Note: the PDK is modified. The flow below ran on IHP SG13G2 with a modified .lib file, in which the cells' delays, pin capacitances and power were randomly rescaled. The results are therefore not those of the original IHP SG13G2. The other PDK files (.lef, .gds, wire RC) are unchanged.

==> src/rtl/ex_wb_stage_pkg.sv <==
// Shared ALU/writeback definitions: word and opcode widths, opcode values,
// result classes and the branch-opcode predicate used by decode and writeback.
// Latency: n/a (definitions only). Backpressure: n/a.
package ex_wb_stage_pkg;

  localparam int REG_WORD_LEN = 16;  // Q1.15 word
  localparam int ALU_MODE_LEN = 5;
  localparam int REG_ADDR_LEN = 4;
  localparam int PC_LEN       = 10;

  typedef logic [ALU_MODE_LEN-1:0] alu_op_t;

  localparam alu_op_t ALU_NOP  = 5'd0;
  localparam alu_op_t ALU_ADD  = 5'd1;
  localparam alu_op_t ALU_SUB  = 5'd2;
  localparam alu_op_t ALU_MUL  = 5'd3;
  localparam alu_op_t ALU_AND  = 5'd4;
  localparam alu_op_t ALU_OR   = 5'd5;
  localparam alu_op_t ALU_XOR  = 5'd6;
  localparam alu_op_t ALU_NOT  = 5'd7;
  localparam alu_op_t ALU_SHL  = 5'd8;
  localparam alu_op_t ALU_SHR  = 5'd9;
  localparam alu_op_t ALU_BEZ  = 5'd10;
  localparam alu_op_t ALU_BNEZ = 5'd11;
  localparam alu_op_t ALU_BEQ  = 5'd12;

  // How the writeback stage disposes of one accepted ALU result.
  typedef enum logic [1:0] {
    RES_DROP   = 2'd0,
    RES_WRITE  = 2'd1,
    RES_BRANCH = 2'd2
  } res_class_t;

  function automatic logic is_branch(input alu_op_t op);
    return (op == ALU_BEZ) || (op == ALU_BNEZ) || (op == ALU_BEQ);
  endfunction

endpackage

==> src/rtl/wb_queue2.sv <==
// 2-entry {addr, data} FIFO feeding the register-file write port, with a
// zero-latency forwarding compare across both stored entries.
// Latency: push visible at head one cycle later. Backpressure: can_push is a
// registered "count < 2"; pops only when head valid and wr_ready.
// Ports: push/push_addr/push_data in; wr_ready in; wr_en/wr_addr/wr_data out
// (head entry); can_push out; fwd_addr in; fwd_hit/fwd_data out.
module wb_queue2 #(
  parameter int WORD_LEN = 16,
  parameter int ADDR_LEN = 4
) (
  input  logic                clk,
  input  logic                rst_n,
  input  logic                push,
  input  logic [ADDR_LEN-1:0] push_addr,
  input  logic [WORD_LEN-1:0] push_data,
  input  logic                wr_ready,
  output logic                wr_en,
  output logic [ADDR_LEN-1:0] wr_addr,
  output logic [WORD_LEN-1:0] wr_data,
  output logic                can_push,
  input  logic [ADDR_LEN-1:0] fwd_addr,
  output logic                fwd_hit,
  output logic [WORD_LEN-1:0] fwd_data
);

  logic [ADDR_LEN-1:0] addr_q [2];
  logic [WORD_LEN-1:0] data_q [2];
  logic                head_q;
  logic                tail_q;
  logic [1:0]          count_q;
  logic [1:0]          count_next;
  logic                do_push;
  logic                do_pop;
  logic                old_hit;
  logic                young_hit;

  assign do_pop  = (count_q != 2'd0) && wr_ready;
  // A push arriving while full is refused; upstream already sees can_push low.
  assign do_push = push && (count_q != 2'd2);

  always_comb begin
    count_next = count_q;
    case ({do_push, do_pop})
      2'b10:   count_next = count_q + 2'd1;
      2'b01:   count_next = count_q - 2'd1;
      default: count_next = count_q;
    endcase
  end

  always_ff @(posedge clk or negedge rst_n) begin
    if (!rst_n) begin
      addr_q[0] <= '0;
      addr_q[1] <= '0;
      data_q[0] <= '0;
      data_q[1] <= '0;
      head_q    <= 1'b0;
      tail_q    <= 1'b0;
      count_q   <= 2'd0;
      can_push  <= 1'b1;
    end else begin
      if (do_push) begin
        addr_q[tail_q] <= push_addr;
        data_q[tail_q] <= push_data;
        tail_q         <= ~tail_q;
      end
      if (do_pop) begin
        head_q <= ~head_q;
      end
      count_q  <= count_next;
      can_push <= (count_next != 2'd2);
    end
  end

  assign wr_en   = (count_q != 2'd0);
  assign wr_addr = addr_q[head_q];
  assign wr_data = data_q[head_q];

  // The slot behind the head is only live when both entries are occupied;
  // it is the younger write, so it wins when both addresses match.
  assign old_hit   = (count_q != 2'd0) && (addr_q[head_q] == fwd_addr);
  assign young_hit = (count_q == 2'd2) && (addr_q[~head_q] == fwd_addr);

  always_comb begin
    fwd_hit  = 1'b0;
    fwd_data = '0;
    if (fwd_addr != '0) begin
      if (young_hit) begin
        fwd_hit  = 1'b1;
        fwd_data = data_q[~head_q];
      end else if (old_hit) begin
        fwd_hit  = 1'b1;
        fwd_data = data_q[head_q];
      end
    end
  end

endmodule

==> src/rtl/ex_wb_stage.sv <==
// Execute/writeback stage: classifies each ALU result into branch redirect,
// queued register write, or drop; forwards pending writes to operand fetch.
// Latency: write head / redirect pulse one cycle after accept. Backpressure:
// in_ready is registered and low while the 2-entry write queue is full.
// Ports: in_* result input, wr_* register-file write port, redirect_* PC
// redirect pulse, fwd_* bypass lookup, busy = queue non-empty.
module ex_wb_stage
  import ex_wb_stage_pkg::*;
#(
  parameter int WORD_LEN = REG_WORD_LEN,
  parameter int OP_LEN   = ALU_MODE_LEN,
  parameter int ADDR_LEN = 4,
  parameter int PC_LEN   = ex_wb_stage_pkg::PC_LEN
) (
  input  logic                clk,
  input  logic                rst_n,
  input  logic                in_valid,
  output logic                in_ready,
  input  logic [OP_LEN-1:0]   in_opcode,
  input  logic [WORD_LEN-1:0] in_data,
  input  logic [ADDR_LEN-1:0] in_rd,
  input  logic [PC_LEN-1:0]   in_target,
  output logic                wr_en,
  input  logic                wr_ready,
  output logic [ADDR_LEN-1:0] wr_addr,
  output logic [WORD_LEN-1:0] wr_data,
  output logic                redirect_valid,
  output logic [PC_LEN-1:0]   redirect_pc,
  input  logic [ADDR_LEN-1:0] fwd_addr,
  output logic                fwd_hit,
  output logic [WORD_LEN-1:0] fwd_data,
  output logic                busy
);

  alu_op_t    op;
  res_class_t res_class;
  logic       accept;
  logic       push;
  logic       taken;

  assign op = alu_op_t'(in_opcode);

  // r0 is hardwired zero, so a write aimed at it is simply discarded.
  always_comb begin
    res_class = RES_DROP;
    if (is_branch(op)) begin
      res_class = RES_BRANCH;
    end else if ((op != ALU_NOP) && (in_rd != '0)) begin
      res_class = RES_WRITE;
    end
  end

  assign accept = in_valid && in_ready;
  assign push   = accept && (res_class == RES_WRITE);
  // The ALU leaves the branch condition in the sign bit of its result word.
  assign taken  = accept && (res_class == RES_BRANCH) && in_data[WORD_LEN-1];

  always_ff @(posedge clk or negedge rst_n) begin
    if (!rst_n) begin
      redirect_valid <= 1'b0;
      redirect_pc    <= '0;
    end else begin
      redirect_valid <= taken;
      if (taken) begin
        redirect_pc <= in_target;
      end
    end
  end

  wb_queue2 #(
    .WORD_LEN(WORD_LEN),
    .ADDR_LEN(ADDR_LEN)
  ) u_queue (
    .clk      (clk),
    .rst_n    (rst_n),
    .push     (push),
    .push_addr(in_rd),
    .push_data(in_data),
    .wr_ready (wr_ready),
    .wr_en    (wr_en),
    .wr_addr  (wr_addr),
    .wr_data  (wr_data),
    .can_push (in_ready),
    .fwd_addr (fwd_addr),
    .fwd_hit  (fwd_hit),
    .fwd_data (fwd_data)
  );

  assign busy = wr_en;

endmodule

==> config.mk <==
export PLATFORM = ihp-sg13g2
export DESIGN_NAME = ex_wb_stage
export DESIGN_NICKNAME = d
export VERILOG_FILES = /design/src/rtl/ex_wb_stage_pkg.sv /design/src/rtl/wb_queue2.sv /design/src/rtl/ex_wb_stage.sv
export SDC_FILE = /design/constraint.sdc
export NUM_CORES = 1
export LEC_CHECK = 0
export BUFFER_PORTS_ARGS = -buffer_cell sg13g2_buf_4
export CAP_MARGIN = 25
export CELL_PAD_IN_SITES_DETAIL_PLACEMENT = 1
export CELL_PAD_IN_SITES_GLOBAL_PLACEMENT = 1
export CORE_MARGIN = 20
export CORE_UTILIZATION = 47
export CTS_CLUSTER_DIAMETER = 60
export CTS_CLUSTER_SIZE = 6
export DETAILED_ROUTE_END_ITERATION = 12
export LIB_FILES = /design/modified/sg13g2_stdcell_typ_1p20V_25C.lib
export PLACE_DENSITY = 0.88
export SLEW_MARGIN = 20
export SYNTH_ARGS = -nofsm -noshare
export SYNTH_HDL_FRONTEND = slang
export SYNTH_SLANG_ARGS = --single-unit
==> constraint.sdc <==
create_clock -name clk -period 3.55 [get_ports clk]
set_clock_uncertainty 0.1 [all_clocks]
set_input_delay 0.355 -clock clk [delete_from_list [all_inputs] [get_ports clk]]
set_output_delay 0.355 -clock clk [all_outputs]
set_load 0.01 [all_outputs]
==> ihp-sg13g2_excerpts/config.mk <==
# Some lines of ihp-sg13g2/config.mk
# A value set with ?= is a default, which the design's own settings replace.
export DONT_USE_CELLS += \
sg13g2_lgcp_1 \
sg13g2_sighold \
sg13g2_slgcp_1 \
sg13g2_dfrbp_2
export IO_PLACER_V ?= Metal2
export IO_PLACER_H ?= Metal3
export MIN_ROUTING_LAYER    ?= Metal2
export MAX_ROUTING_LAYER    ?= Metal5
==> ihp-sg13g2_excerpts/tech.lef <==
# Some lines of ihp-sg13g2/lef/sg13g2_tech.lef
LAYER Metal1
  TYPE ROUTING ;
  DIRECTION HORIZONTAL ;
  PITCH 0.42 ;
  WIDTH 0.16 ;
END Metal1
LAYER Metal2
  TYPE ROUTING ;
  DIRECTION VERTICAL ;
  PITCH 0.48 ;
  WIDTH 0.20 ;
END Metal2
LAYER Metal3
  TYPE ROUTING ;
  DIRECTION HORIZONTAL ;
  PITCH 0.42 ;
  WIDTH 0.20 ;
END Metal3
LAYER Metal4
  TYPE ROUTING ;
  DIRECTION VERTICAL ;
  PITCH 0.48 ;
  WIDTH 0.20 ;
END Metal4
LAYER Metal5
  TYPE ROUTING ;
  DIRECTION HORIZONTAL ;
  PITCH 0.42 ;
  WIDTH 0.20 ;
END Metal5
# Some lines of ihp-sg13g2/lef/sg13g2_stdcell.lef
SITE CoreSite
  CLASS CORE ;
  SIZE 0.48 BY 3.78 ;
END CoreSite
==> ihp-sg13g2_excerpts/setRC.tcl <==
# Some lines of ihp-sg13g2/setRC.tcl
# kohm/um and pF/um, for estimates until the routed wires are extracted.
set_layer_rc -layer Metal2 -resistance 2.53519E-03 -capacitance 1.69121E-04
set_layer_rc -layer Metal3 -resistance 1.54329E-03 -capacitance 1.82832E-04
set_layer_rc -layer Metal4 -resistance 6.31424E-04 -capacitance 1.66454E-04
set_layer_rc -layer Metal5 -resistance 6.84051E-04 -capacitance 8.57431E-05
set_wire_rc -signal -resistance 2.07259E-03 -capacitance 1.73072E-04
set_wire_rc -clock -resistance 2.48603E-03 -capacitance 1.44812E-04
==> ihp-sg13g2_excerpts/modified/cells.lib <==
/* Modified .lib (not the original IHP SG13G2 values) */
/* Excerpt of the modified library that the flow read. It holds, for a selection of cell families,
   the type with the most total area after synthesis (run 1). It also covers part of the worst setup
   path after synthesis (run 1). Delay tables are given for some arcs of that path, cut to the rows
   and columns near its slews and loads. Where several tables fit an arc's edges, the slowest sets
   its delay; tables that set no delay on this path are left out. The other tables are samples, cut
   to their first index points. Everything else is left out. */
/* /design/modified/sg13g2_stdcell_typ_1p20V_25C.lib (modified) */
library (sg13g2_stdcell_typ_1p20V_25C) {
  delay_model : table_lookup;
  capacitive_load_unit (1,pf);
  leakage_power_unit : "1pW";
  time_unit : "1ns";
  voltage_unit : "1V";
  nom_voltage : 1.2;
  power_lut_template (POWER_7x7ds1) {
    variable_1 : input_transition_time;
    variable_2 : total_output_net_capacitance;
  }
  lu_table_template (TIMING_DELAY_7x7ds1) {
    variable_1 : input_net_transition;
    variable_2 : total_output_net_capacitance;
  }
  power_lut_template (passive_POWER_7x1ds1) {
    variable_1 : input_transition_time;
  }
  cell (sg13g2_a21oi_1) {
    area : 9.072;
    cell_leakage_power : 62.9624;
    pin (Y) {
      direction : "output";
      function : "!((A1*A2)+B1)";
    }
    pin (A1) {
      direction : "input";
      capacitance : 0.00262211;
    }
    pin (A2) {
      direction : "input";
      capacitance : 0.00265306;
    }
    pin (B1) {
      direction : "input";
      capacitance : 0.00250411;
    }
  }
  cell (sg13g2_a221oi_1) {
    area : 14.5152;
    pin (Y) {
      direction : "output";
      function : "!((A1*A2)+(B1*B2)+C1)";
      timing () {
        related_pin : "A1";
        timing_sense : negative_unate;
        timing_type : combinational;
        when : "(A2 * B1 * !B2 * !C1)";
        cell_rise (TIMING_DELAY_7x7ds1) {
          index_1 ("0.0186, 0.0966");
          index_2 ("0.001, 0.0234");
          values ( \
            "0.122808, 0.353453", \
            "0.155408, 0.38847" \
          );
        }
      }
    }
    pin (A1) {
      direction : "input";
      capacitance : 0.0025809;
    }
    pin (A2) {
      direction : "input";
      capacitance : 0.00261215;
    }
    pin (B1) {
      direction : "input";
      capacitance : 0.00254434;
    }
    pin (B2) {
      direction : "input";
      capacitance : 0.00262791;
    }
    pin (C1) {
      direction : "input";
      capacitance : 0.00248463;
    }
  }
  cell (sg13g2_buf_16) {
    area : 45.36;
    cell_leakage_power : 1136.02;
    pin (X) {
      direction : "output";
      function : "A";
      timing () {
        related_pin : "A";
        timing_sense : positive_unate;
        timing_type : combinational;
        cell_rise (TIMING_DELAY_7x7ds1) {
          index_1 ("0.0186, 0.0966");
          index_2 ("0.001, 0.3744");
          values ( \
            "0.0464548, 0.107852", \
            "0.0776963, 0.140084" \
          );
        }
      }
    }
    pin (A) {
      direction : "input";
      capacitance : 0.0124464;
    }
  }
  cell (sg13g2_dfrbpq_1) {
    area : 48.9888;
    cell_leakage_power : 260.363;
    pin (Q) {
      direction : "output";
      function : "IQ";
      timing () {
        related_pin : "CLK";
        timing_sense : non_unate;
        timing_type : rising_edge;
        cell_rise (TIMING_DELAY_7x7ds1) {
          index_1 ("0.0186, 0.0966");
          index_2 ("0.001, 0.0234");
          values ( \
            "0.161001, 0.228203", \
            "0.199699, 0.267493" \
          );
        }
      }
    }
    pin (CLK) {
      direction : "input";
      capacitance : 0.00235423;
      internal_power () {
        rise_power (passive_POWER_7x1ds1) {
          index_1 ("0.0186, 0.0966, 0.174");
          values ( \
            "0.0100526, 0.00970106, 0.00972508" \
          );
        }
      }
    }
    pin (D) {
      direction : "input";
      capacitance : 0.00120668;
    }
    pin (RESET_B) {
      direction : "input";
      capacitance : 0.00432366;
    }
    ff (IQ,IQN) {
      clear : "RESET_B'";
      clocked_on : "CLK";
      next_state : "D";
    }
  }
  cell (sg13g2_inv_1) {
    area : 5.4432;
    cell_leakage_power : 51.6626;
    pin (Y) {
      direction : "output";
      function : "!(A)";
      timing () {
        related_pin : "A";
        timing_sense : negative_unate;
        timing_type : combinational;
        cell_rise (TIMING_DELAY_7x7ds1) {
          index_1 ("0.0186, 0.0966");
          index_2 ("0.001, 0.0234");
          values ( \
            "0.0205647, 0.0848969", \
            "0.0398334, 0.127379" \
          );
        }
      }
    }
    pin (A) {
      direction : "input";
      capacitance : 0.00206456;
    }
  }
  cell (sg13g2_mux2_1) {
    area : 18.144;
    cell_leakage_power : 133.023;
    pin (X) {
      direction : "output";
      function : "(!S*A0)+(S*A1)";
      internal_power () {
        related_pin : "S";
        rise_power (POWER_7x7ds1) {
          index_1 ("0.0186, 0.0966");
          index_2 ("0.001, 0.0234, 0.039");
          values ( \
            "0.00998445, 0.0104031, 0.0104334", \
            "0.00988397, 0.0102814, 0.0103456" \
          );
        }
      }
    }
    pin (A0) {
      direction : "input";
      capacitance : 0.00208541;
    }
    pin (A1) {
      direction : "input";
      capacitance : 0.00216346;
    }
    pin (S) {
      direction : "input";
      capacitance : 0.00378773;
    }
  }
  cell (sg13g2_mux2_2) {
    area : 19.9584;
    pin (X) {
      direction : "output";
      function : "(!S*A0)+(S*A1)";
      timing () {
        related_pin : "S";
        timing_sense : negative_unate;
        timing_type : combinational;
        when : "(A0 * !A1)";
        cell_fall (TIMING_DELAY_7x7ds1) {
          index_1 ("0.0186, 0.0966");
          index_2 ("0.001, 0.0468");
          values ( \
            "0.124769, 0.186072", \
            "0.150787, 0.212287" \
          );
        }
      }
    }
    pin (A0) {
      direction : "input";
      capacitance : 0.00207906;
    }
    pin (A1) {
      direction : "input";
      capacitance : 0.00215645;
    }
    pin (S) {
      direction : "input";
      capacitance : 0.00378164;
    }
  }
  cell (sg13g2_nand3_1) {
    area : 9.072;
    cell_leakage_power : 35.7458;
    pin (Y) {
      direction : "output";
      function : "!(A*B*C)";
      timing () {
        related_pin : "C";
        timing_sense : negative_unate;
        timing_type : combinational;
        cell_fall (TIMING_DELAY_7x7ds1) {
          index_1 ("0.0186, 0.0966");
          index_2 ("0.001, 0.0234");
          values ( \
            "0.0622947, 0.209839", \
            "0.0903533, 0.243902" \
          );
        }
      }
      internal_power () {
        related_pin : "C";
        rise_power (POWER_7x7ds1) {
          index_1 ("0.0186, 0.0966, 0.174");
          index_2 ("0.001, 0.0234");
          values ( \
            "0.00270091, 0.0027146", \
            "0.00245709, 0.00259207", \
            "0.00252587, 0.00252729" \
          );
        }
      }
    }
    pin (A) {
      direction : "input";
      capacitance : 0.00213103;
    }
    pin (B) {
      direction : "input";
      capacitance : 0.00222702;
    }
    pin (C) {
      direction : "input";
      capacitance : 0.00220459;
    }
  }
  cell (sg13g2_nor4_2) {
    area : 21.7728;
    cell_leakage_power : 143.665;
    pin (Y) {
      direction : "output";
      function : "!(A+B+C+D)";
      timing () {
        related_pin : "C";
        timing_sense : negative_unate;
        timing_type : combinational;
        cell_rise (TIMING_DELAY_7x7ds1) {
          index_1 ("0.0186, 0.0966");
          index_2 ("0.001, 0.0468, 0.078");
          values ( \
            "0.129, 0.516773, 0.776837", \
            "0.162383, 0.553607, 0.814457" \
          );
        }
      }
    }
    pin (A) {
      direction : "input";
      capacitance : 0.00575888;
    }
    pin (B) {
      direction : "input";
      capacitance : 0.00571716;
    }
    pin (C) {
      direction : "input";
      capacitance : 0.00567206;
    }
    pin (D) {
      direction : "input";
      capacitance : 0.00553397;
    }
  }
  cell (sg13g2_o21ai_1) {
    area : 9.072;
    cell_leakage_power : 68.3856;
    pin (Y) {
      direction : "output";
      function : "!((A1+A2)*B1)";
      timing () {
        related_pin : "A1";
        timing_sense : negative_unate;
        timing_type : combinational;
        cell_rise (TIMING_DELAY_7x7ds1) {
          index_1 ("0.0186, 0.0966, 0.174");
          index_2 ("0.001, 0.0234, 0.039");
          values ( \
            "0.0528048, 0.176665, 0.261477", \
            "0.0753252, 0.202265, 0.287301", \
            "0.0899684, 0.224174, 0.309521" \
          );
        }
      }
    }
    pin (A1) {
      direction : "input";
      capacitance : 0.00259609;
    }
    pin (A2) {
      direction : "input";
      capacitance : 0.00257226;
    }
    pin (B1) {
      direction : "input";
      capacitance : 0.00247142;
    }
  }
  cell (sg13g2_or3_1) {
    area : 12.7008;
    cell_leakage_power : 92.6615;
    pin (X) {
      direction : "output";
      function : "(A+B+C)";
      timing () {
        related_pin : "A";
        timing_sense : positive_unate;
        timing_type : combinational;
        cell_rise (TIMING_DELAY_7x7ds1) {
          index_1 ("0.0186, 0.0966, 0.174");
          index_2 ("0.001, 0.0234, 0.039");
          values ( \
            "0.0839233, 0.171856, 0.228679", \
            "0.137075, 0.22552, 0.282291", \
            "0.173211, 0.263076, 0.319797" \
          );
        }
      }
    }
    pin (A) {
      direction : "input";
      capacitance : 0.0020235;
    }
    pin (B) {
      direction : "input";
      capacitance : 0.00197155;
    }
    pin (C) {
      direction : "input";
      capacitance : 0.0018744;
    }
  }
  cell (sg13g2_xnor2_1) {
    area : 14.5152;
    cell_leakage_power : 112.965;
    pin (Y) {
      direction : "output";
      function : "!(A^B)";
    }
    pin (A) {
      direction : "input";
      capacitance : 0.0059591;
    }
    pin (B) {
      direction : "input";
      capacitance : 0.00539361;
    }
  }
  cell (sg13g2_xor2_1) {
    area : 14.5152;
    pin (X) {
      direction : "output";
      function : "(A^B)";
      timing () {
        related_pin : "B";
        timing_sense : positive_unate;
        timing_type : combinational;
        when : "!A";
        cell_fall (TIMING_DELAY_7x7ds1) {
          index_1 ("0.0186, 0.0966, 0.174");
          index_2 ("0.001, 0.0234");
          values ( \
            "0.0777259, 0.136201", \
            "0.107691, 0.167553", \
            "0.128096, 0.189464" \
          );
        }
      }
    }
    pin (A) {
      direction : "input";
      capacitance : 0.00608999;
    }
    pin (B) {
      direction : "input";
      capacitance : 0.00544375;
    }
  }
}
Results with the modified .lib:
### Cells and area after synthesis (run 1), for the excerpt's cell types

Instances and area
* dfrbpq_1: number 56, area of all instances 2743.4 µm²
* mux2_1: number 70, area of all instances 1270.1 µm²
* nand3_1: number 34, area of all instances 308.4 µm²
* a21oi_1: number 32, area of all instances 290.3 µm²
* a221oi_1: number 16, area of all instances 232.2 µm²
* xnor2_1: number 7, area of all instances 101.6 µm²
* buf_16: number 2, area of all instances 90.7 µm²
* mux2_2: number 4, area of all instances 79.8 µm²
* xor2_1: number 5, area of all instances 72.6 µm²
* o21ai_1: number 5, area of all instances 45.4 µm²
* inv_1: number 8, area of all instances 43.5 µm²
* nor4_2: number 2, area of all instances 43.5 µm²
* or3_1: number 2, area of all instances 25.4 µm²
* types not in the excerpt (14): number 50, area of all instances 462.7 µm²
* total: number 293, area of all instances 5809.7 µm²

### Slew, load and delay along the worst setup path after synthesis (run 1)

No wires, ideal clock.

* path kind: flip-flop to output port
* launch clock arrival: 0.0000 ns

Arc by arc
* dfrbpq_1: arc CLK->Q, edge in and out rise->rise, input transition 0.0000 ns, load capacitance 0.0127 pF, cell delay 0.1867 ns
* buf_16: arc A->X, edge in and out rise->rise, input transition 0.0638 ns, load capacitance 0.0394 pF, cell delay 0.0709 ns
* buf_16: arc A->X, edge in and out rise->rise, input transition 0.0214 ns, load capacitance 0.0258 pF, cell delay 0.0517 ns
* mux2_2: arc S->X, edge in and out rise->fall, input transition 0.0171 ns, load capacitance 0.0154 pF, cell delay 0.1435 ns
* xor2_1: arc B->X, edge in and out fall->fall, input transition 0.0430 ns, load capacitance 0.0056 pF, cell delay 0.0993 ns
* nor4_2: arc C->Y, edge in and out fall->rise, input transition 0.0549 ns, load capacitance 0.0127 pF, cell delay 0.2441 ns
* buf_2: arc A->X, edge in and out rise->rise, input transition 0.2392 ns, load capacitance 0.0229 pF, cell delay 0.1395 ns
* nand3_1: arc C->Y, edge in and out rise->fall, input transition 0.0535 ns, load capacitance 0.0026 pF, cell delay 0.0856 ns
* a221oi_1: arc A1->Y, edge in and out fall->rise, input transition 0.0567 ns, load capacitance 0.0100 pF, cell delay 0.2319 ns

* arrival time: 1.2532 ns
* required time: 3.0950 ns
* setup slack: 1.8418 ns

Results with the modified .lib:
==> results of run 1 <==
final cells by class:
| cell class | instances | area, um2 | area share [%] |
|---|---|---|---|
| Multi-Input combinational cell | 204 | 2700 | 37.4 |
| Inverter | 8 | 43.5 | 0.602 |
| Clock buffer | 9 | 131 | 1.81 |
| Timing Repair Buffer | 129 | 1610 | 22.3 |
| Sequential cell | 56 | 2740 | 37.9 |
worst register-to-register path, stage by stage (launching register included):
cell and delay [ns]:
sg13g2_dfrbpq_1 0.23, sg13g2_nor2b_1 0.17, sg13g2_or3_1 0.22, sg13g2_a221oi_1 0.33, sg13g2_nand2_1 0.44, sg13g2_buf_1 0.21, sg13g2_mux2_1 0.13
worst max path at each step:
stage / from / endpoint / slack (ns)
global route: u_queue.head_q / fwd_data[7] / 0.94
detailed placement: u_queue.head_q / fwd_data[7] / 1.33
floorplan: u_queue.head_q / fwd_data[0] / 1.84
global placement: u_queue.head_q / fwd_data[9] / 1.43
finish: u_queue.head_q / fwd_data[10] / 1.17
CTS: u_queue.head_q / fwd_data[7] / 1.12
layer usage:
metal | global-route usage, % | part of all wire [%]
Metal2 | 19.4 | 55
Metal3 | 11.7 | 43
Metal4 | 0 | 1.6
Metal5 | 0 | 0
cells in the mapped netlist (all sizes together), types with 4 or more instances:
library cell	instances
mux2	74
dfrbpq	56
o21ai	5
inv	8
nor3	5
nand3	34
nand2	9
a221oi	16
xor2	5
buf	22
nand2b	4
xnor2	7
a21oi	32
per-stage QoR:
step                      utilization, %  instance area (um2)
after global placement              60.5                 7100
after CTS                           61.6                 7230
after global routing                61.6                 7230
after floorplan                        -                 5810
after detailed placement            60.5                 7100
final                               61.6                 7230
registers in the layout (all words and copies together) (netlist names):
register,cells
redirect_pc,10
redirect_valid,1
u_queue.addr_q,8
u_queue.can_push,1
u_queue.count_q,2
u_queue.data_q,32
u_queue.head_q,1
u_queue.tail_q,1
logic make-up after synthesis:
family	after synthesis	share of synthesized area, %
simple gates	65	10.5
flops	56	47.2
xor+xnor	12	3.00
compound gates	53	9.78
mux	74	23.2
buf+inv	33	6.25
report_power, final:
part           total [mW]  internal (mW)  switching [mW]
Sequential           1.30           1.15           0.150
Combinational        1.35          0.875           0.477
Clock               0.227          0.119           0.108
Total                2.88           2.14           0.736
==> impl_table.tex, run 1 <==
\begin{tabular}{lr}
\hline
Metric & Value \\
\hline
\multicolumn{2}{l}{\textbf{Run status}} \\
Run status & complete, no violations \\
\multicolumn{2}{l}{\textbf{Detailed routing}} \\
Routed Wire Length & 12.3 mm \\
Length of the first detailed-routing pass in iterations & 4 \\
Metal4 WL & 191 um \\
Total via count in the routed design & 2520 \\
Metal2 WL & 6.82 mm \\
Average detailed-routed wire length per instance & 30.3 um \\
Vias per cell & 6.21 \\
Detail Route Antenna Nets & 0 \\
Number of DRC markers in iteration 0 & 156 \\
DRC Markers & 0 \\
Metal3 routed wirelength & 5.31 mm \\
\multicolumn{2}{l}{\textbf{Global routing}} \\
Congestion Overflow GR & 0 \\
Pin count of the biggest net entering global routing & 9 \\
Initial antenna violation count & 0 \\
Number of global-route vias before repair & 2791 \\
Overall global routing resource usage & 7.56\% \\
First-pass GRT wire length & 19.2 mm \\
\multicolumn{2}{l}{\textbf{Synthesis}} \\
Post-synthesis instance area & 5810 um2 \\
Distinct cells, synth & 27 \\
Primary flip-flop cell chosen by synthesis mapping & sg13g2\_dfrbpq\_1 \\
Synthesized area divided by synthesized cell count & 19.8 um2 \\
Synth area leaders & sg13g2\_dfrbpq\_1, sg13g2\_mux2\_1, sg13g2\_nand3\_1 \\
Gate count after technology mapping & 293 \\
Post-synthesis net count & 336 \\
Share of the yosys chip area belonging to registers & 47.2\% \\
Area share of the leading cell type in the synthesized netlist & 47.2\% \\
Yosys synthesis warning count & 1 \\
Largest area contributor in the synthesized netlist & sg13g2\_dfrbpq\_1 \\
Register bit count reported by yosys & 56 \\
\multicolumn{2}{l}{\textbf{STA}} \\
Maximum clock rate & 0.420 GHz \\
Tightest slew margin relative to the limit & 80.5\% \\
Final-report max-slew violation count & 0 \\
Smallest setup slack after layout & 1.17 ns \\
Sum of negative setup slack & 0 ns \\
Ratio of final minimum period to clock period & 67.1\% \\
Tightest hold margin & 0.187 ns \\
Minimum clock period & 2.38 ns \\
Unrepaired setup endpoints after global routing & no \\
Pin slew with the least headroom to its limit & 0.489 ns \\
Count of endpoints failing hold in the final timing report & 0 \\
Setup-failing EPs final & 0 \\
Pins over their fanout limit & 0 \\
\multicolumn{2}{l}{\textbf{Critical path}} \\
Number of cells on the worst reg-to-reg path & 6 \\
Reg-to-Reg End & u\_queue.addr\_q[3] \\
Reg2reg setup slack & 1.61 ns \\
Data arrival at the endpoint of the critical path & 1.93 ns \\
CP max FO & 8 \\
Kind of critical path & flop to output pin \\
Worst Path Required & 3.09 ns \\
Setup crit end kind & output pin \\
Launching element type of the critical path & flop \\
Largest stage delay on the critical path & 0.37 ns \\
Dominant delay contributor by cell family on the critical path & buffers and inverters \\
Top cell by count, worst path & sg13g2\_buf\_1 \\
Chain of cells forming the critical path & buf\_1, mux2\_2, xor2\_1, nor4\_2, buf\_1, buf\_1, nand3\_1, a221oi\_1, buf\_4 \\
Launch point of the worst reg-to-reg path & u\_queue.count\_q[1] \\
Worst-path cell with the longest stage delay & sg13g2\_nor4\_2 \\
Logic depth of the worst path, buffers included & 9 \\
Number of buffers and inverters on the critical path & 4 \\
\multicolumn{2}{l}{\textbf{Place}} \\
RD Place Congestion & 0.560 \\
Placed cell count & 397 \\
DP Wirelength & 10.2 mm \\
Post-placement worst setup slack & 1.33 ns \\
Number of buffers added on ports & 93 \\
\multicolumn{2}{l}{\textbf{Hold path}} \\
Count of cells along the worst hold path & 1 \\
Hold Crit Start & u\_queue.tail\_q \\
Min-Delay Endpoint & u\_queue.tail\_q \\
Worst hold path type & flop to flop \\
\multicolumn{2}{l}{\textbf{Floorplan}} \\
I/O Pins & 94 \\
Total core area & 11700 um2 \\
Site row count & 28 \\
Tapcells & 0 \\
Total Die Area & 22900 um2 \\
Initial Utilization & 49.5\% \\
Floorplan die height & 151 um \\
Die Width & 151 um \\
\multicolumn{2}{l}{\textbf{CTS}} \\
\# clock sinks & 56 \\
Clock Latency Late Sink & 0.17 ns \\
Number of buffers between clock root and the deepest sink & 2 \\
Clock buffer count from CTS & 9 \\
Clock transition at the register clock pins on the worst setup and hold paths after CTS & 0.04 ns \\
CTS tree & built \\
Total of cells resized after clock tree synthesis & 0 \\
Deepest level of the CTS H-tree & 3 \\
Post CTS Setup Buffer Count & 0 \\
Cts-stage hold buffer count & 0 \\
Root buf cell & sg13g2\_buf\_4 \\
\multicolumn{2}{l}{\textbf{Cells and area}} \\
Fill cells & 720 \\
Synthesis-to-layout area growth & 24.5\% \\
Highest-count cells in the layout ignoring fill and taps & sg13g2\_buf\_4, sg13g2\_mux2\_1, sg13g2\_dfrbpq\_1 \\
Most common cell after layout, fill and taps aside & sg13g2\_buf\_4 \\
Final instance count without filler cells & 406 \\
Ratio of cells with drive above 1 in the final layout & 26.8\% \\
Final \#Nets & 451 \\
Number of antenna repair diodes & 0 \\
\multicolumn{2}{l}{\textbf{Pwr}} \\
Peak supply drop & 0.00507 V \\
Static Leakage & 213 nW \\
Power density cells & 398 nW/um2 \\
Final Total Pwr & 2.88 mW \\
\multicolumn{2}{l}{\textbf{Run}} \\
Number of max-cap violations & 0 \\
\hline
\end{tabular}
Note: power is estimated with default switching activity, not from simulation.
==> inputs of run 2 (changes only) <==
Settings changed: CORE_UTILIZATION 47 to 39, PLACE_DENSITY 0.88 to 0.78.
Clock period 3.55 ns to 2.1 ns, I/O delays scaled along.
Results with the modified .lib:
==> impl_table.tex, run 2 (synthesis results as in run 1) <==
\begin{tabular}{lr}
\hline
Metric & Value \\
\hline
\multicolumn{2}{l}{\textbf{Detailed routing}} \\
Max Used Layer & Metal4 \\
Total via count in the routed design & 2630 (+4.4\%) \\
Average detailed-routed wire length per instance & 31.4 um (+3.5\%) \\
Routed Wire Length & 13.2 mm (+7.1\%) \\
DRC Markers & 0 (unchanged) \\
Metal3 routed wirelength & 6.03 mm (+14\%) \\
Metal4 WL & 146 um (-24\%) \\
Detail Route Antenna Nets & 0 (unchanged) \\
Metal2 WL & 7.01 mm (+2.9\%) \\
Length of the first detailed-routing pass in iterations & 4 (unchanged) \\
Number of DRC markers in iteration 0 & 131 (-16\%) \\
Vias per cell & 6.26 (+0.89\%) \\
\multicolumn{2}{l}{\textbf{CTS}} \\
CTS tree & built \\
Root buf cell & sg13g2\_buf\_4 \\
\# clock sinks & 56 (unchanged) \\
Deepest level of the CTS H-tree & 3 (unchanged) \\
Clock buffer count from CTS & 9 (unchanged) \\
Number of buffers between clock root and the deepest sink & 2 (unchanged) \\
Clock transition at the register clock pins on the worst setup and hold paths after CTS & 0.04 ns (about the same) \\
Clock Latency Late Sink & 0.17 ns (about the same) \\
\multicolumn{2}{l}{\textbf{Cells and area}} \\
Largest regs & u\_queue.data\_q: 32 flops, redirect\_pc: 10 flops, u\_queue.addr\_q: 8 flops \\
Synthesis-to-layout area growth & 26.7\% \\
Highest-count cells in the layout ignoring fill and taps & sg13g2\_buf\_4, sg13g2\_mux2\_1, sg13g2\_dfrbpq\_1 \\
Final \#Nets & 465 (+3.1\%) \\
Ratio of cells with drive above 1 in the final layout & 27.6\% (+0.77 points) \\
Flip-flop count of the largest register, all copies and words added & 32 (unchanged) \\
Register bank with the most flops & u\_queue.data\_q \\
Most common cell after layout, fill and taps aside & sg13g2\_buf\_4 \\
Final Util & 51.7\% (-9.9 points) \\
Fill cells & 917 (+27\%) \\
Area of all placed cells without fillers & 7360 um2 (+1.8\%) \\
Number of antenna repair diodes & 0 (unchanged) \\
\multicolumn{2}{l}{\textbf{Pwr}} \\
Power density cells & 673 nW/um2 (+69\%) \\
Static Leakage & 323 nW (+52\%) \\
Peak supply drop & 0.00646 V (+27\%) \\
Final Total Pwr & 4.95 mW (+72\%) \\
\multicolumn{2}{l}{\textbf{Floorplan}} \\
Initial Utilization & 40.8\% (-8.7 points) \\
I/O Pins & 94 (unchanged) \\
Site row count & 31 (+11\%) \\
Die Width & 162 um (+7.2\%) \\
Total Die Area & 26300 um2 (+15\%) \\
Tapcells & 0 (unchanged) \\
Total core area & 14200 um2 (+21\%) \\
Floorplan die height & 162 um (+7.2\%) \\
\multicolumn{2}{l}{\textbf{Hold path}} \\
Worst hold path type & primary input to flop \\
Count of cells along the worst hold path & 2 (+1) \\
Min-Delay Endpoint & u\_queue.data\_q[3] \\
Hold Crit Start & in\_data[3] \\
\multicolumn{2}{l}{\textbf{Critical path}} \\
Kind of critical path & flop to output pin \\
Setup crit end kind & output pin \\
Reg-to-Reg End & u\_queue.data\_q[10] \\
Launch point of the worst reg-to-reg path & u\_queue.count\_q[1] \\
Data arrival at the endpoint of the critical path & 1.70 ns (-0.23 ns) \\
Worst Path Required & 1.79 ns (-1.30 ns) \\
Number of cells on the worst reg-to-reg path & 6 (unchanged) \\
CP max FO & 8 (unchanged) \\
Launching element type of the critical path & flop \\
Reg2reg setup slack & 0.26 ns (-1.35 ns) \\
\multicolumn{2}{l}{\textbf{STA}} \\
Unrepaired setup endpoints after global routing & yes \\
Smallest setup slack after layout & 0.0875 ns (-1.08 ns) \\
Ratio of final minimum period to clock period & 95.8\% \\
Pins over their fanout limit & 0 (unchanged) \\
Count of endpoints failing hold in the final timing report & 0 (unchanged) \\
Tightest slew margin relative to the limit & 82.3\% (+1.8 points) \\
Pin slew with the least headroom to its limit & 0.443 ns (-0.0452 ns) \\
Maximum clock rate & 0.497 GHz \\
Final-report max-slew violation count & 0 (unchanged) \\
Minimum clock period & 2.01 ns \\
Setup-failing EPs final & 0 (unchanged) \\
Tightest hold margin & 0.0893 ns (-0.0975 ns) \\
\multicolumn{2}{l}{\textbf{Run}} \\
Number of max-cap violations & 0 (unchanged) \\
\multicolumn{2}{l}{\textbf{Place}} \\
Number of buffers added on ports & 93 (unchanged) \\
Post-placement worst setup slack & 0.139 ns (-1.19 ns) \\
Placed cell area & 7160 um2 (+0.77\%) \\
RD Place Congestion & 0.553 (-1.2\%) \\
DP Wirelength & 10.7 mm (+4.9\%) \\
\multicolumn{2}{l}{\textbf{Global routing}} \\
Pin count of the biggest net entering global routing & 9 (unchanged) \\
Overall global routing resource usage & 6.84\% (-0.73 points) \\
Initial antenna violation count & 0 (unchanged) \\
First-pass GRT wire length & 20.2 mm (+5.2\%) \\
Congestion Overflow GR & 0 (unchanged) \\
Number of global-route vias before repair & 2860 (+2.5\%) \\
\multicolumn{2}{l}{\textbf{Run status}} \\
Run status & complete, no violations \\
\hline
\end{tabular}
run 2: changes by cell type in the layout (fill, tap and decap cells not counted):
cell             delta
sg13g2_dfrbpq_1     -1
sg13g2_buf_2        +3
sg13g2_nand2_1      -1
sg13g2_buf_1        +9
sg13g2_dfrbpq_2     +1
sg13g2_buf_4        +2
sg13g2_nand2_2      +1
run 2: critical path, cell delays in order, from the launching register on:
cell	delay [ns]
sg13g2_dfrbpq_2	0.20
sg13g2_buf_1	0.09
sg13g2_mux2_2	0.16
sg13g2_xnor2_1	0.08
sg13g2_nand2_2	0.08
sg13g2_nor4_2	0.16
sg13g2_buf_2	0.12
sg13g2_buf_1	0.11
sg13g2_nand3_1	0.10
sg13g2_a221oi_1	0.27
sg13g2_buf_4	0.14
run 2: stage by stage:
step                      TNS (ns)  instances
after detailed placement         0        404
after CTS                        0        413
final                            0        420
after global routing        -0.160        420
after global placement           0        404
after floorplan                  0        293
run 2: final cells by class:
| cell class | count | area, um2 | share of cell area, % |
|---|---|---|---|
| clock buffers | 9 | 131 | 1.78 |
| multi-input cells | 204 | 2710 | 36.8 |
| flip-flops and latches | 56 | 2750 | 37.3 |
| repair buffers | 143 | 1730 | 23.5 |
| inverters | 8 | 43.5 | 0.592 |
run 2: power by group:
group	internal [mW]	total (mW)	switching (mW)
combinational	1.52	2.36	0.840
sequential	1.94	2.19	0.254
clock	0.201	0.401	0.199
total	3.66	4.95	1.29
run 2: timing repair:
item,in CTS,in global routing
resized for setup,2,4
hold buffers,0,0
endpoints found under the setup margin,6,14
pin swaps,0,9
setup buffers,0,10
hold endpoints to repair,0,0
run 2: worst max-delay path by stage:
stage / depth (start not counted) / start / end
2_1_floorplan: 8 / u_queue.head_q / fwd_data[0]
3_3_place_gp: 9 / u_queue.head_q / fwd_data[0]
3_5_place_dp: 10 / u_queue.head_q / fwd_data[7]
4_1_cts: 10 / u_queue.head_q / fwd_data[7]
5_1_grt: 10 / u_queue.head_q / fwd_data[15]
6_report: 10 / u_queue.head_q / fwd_data[0]
run 2: metal layers:
metal   vias to the layer above  track usage, %
Metal4                        0               0
Metal2                     1228            17.0
Metal1                     1378               -
Metal3                       24            11.0
Metal5                        -               0
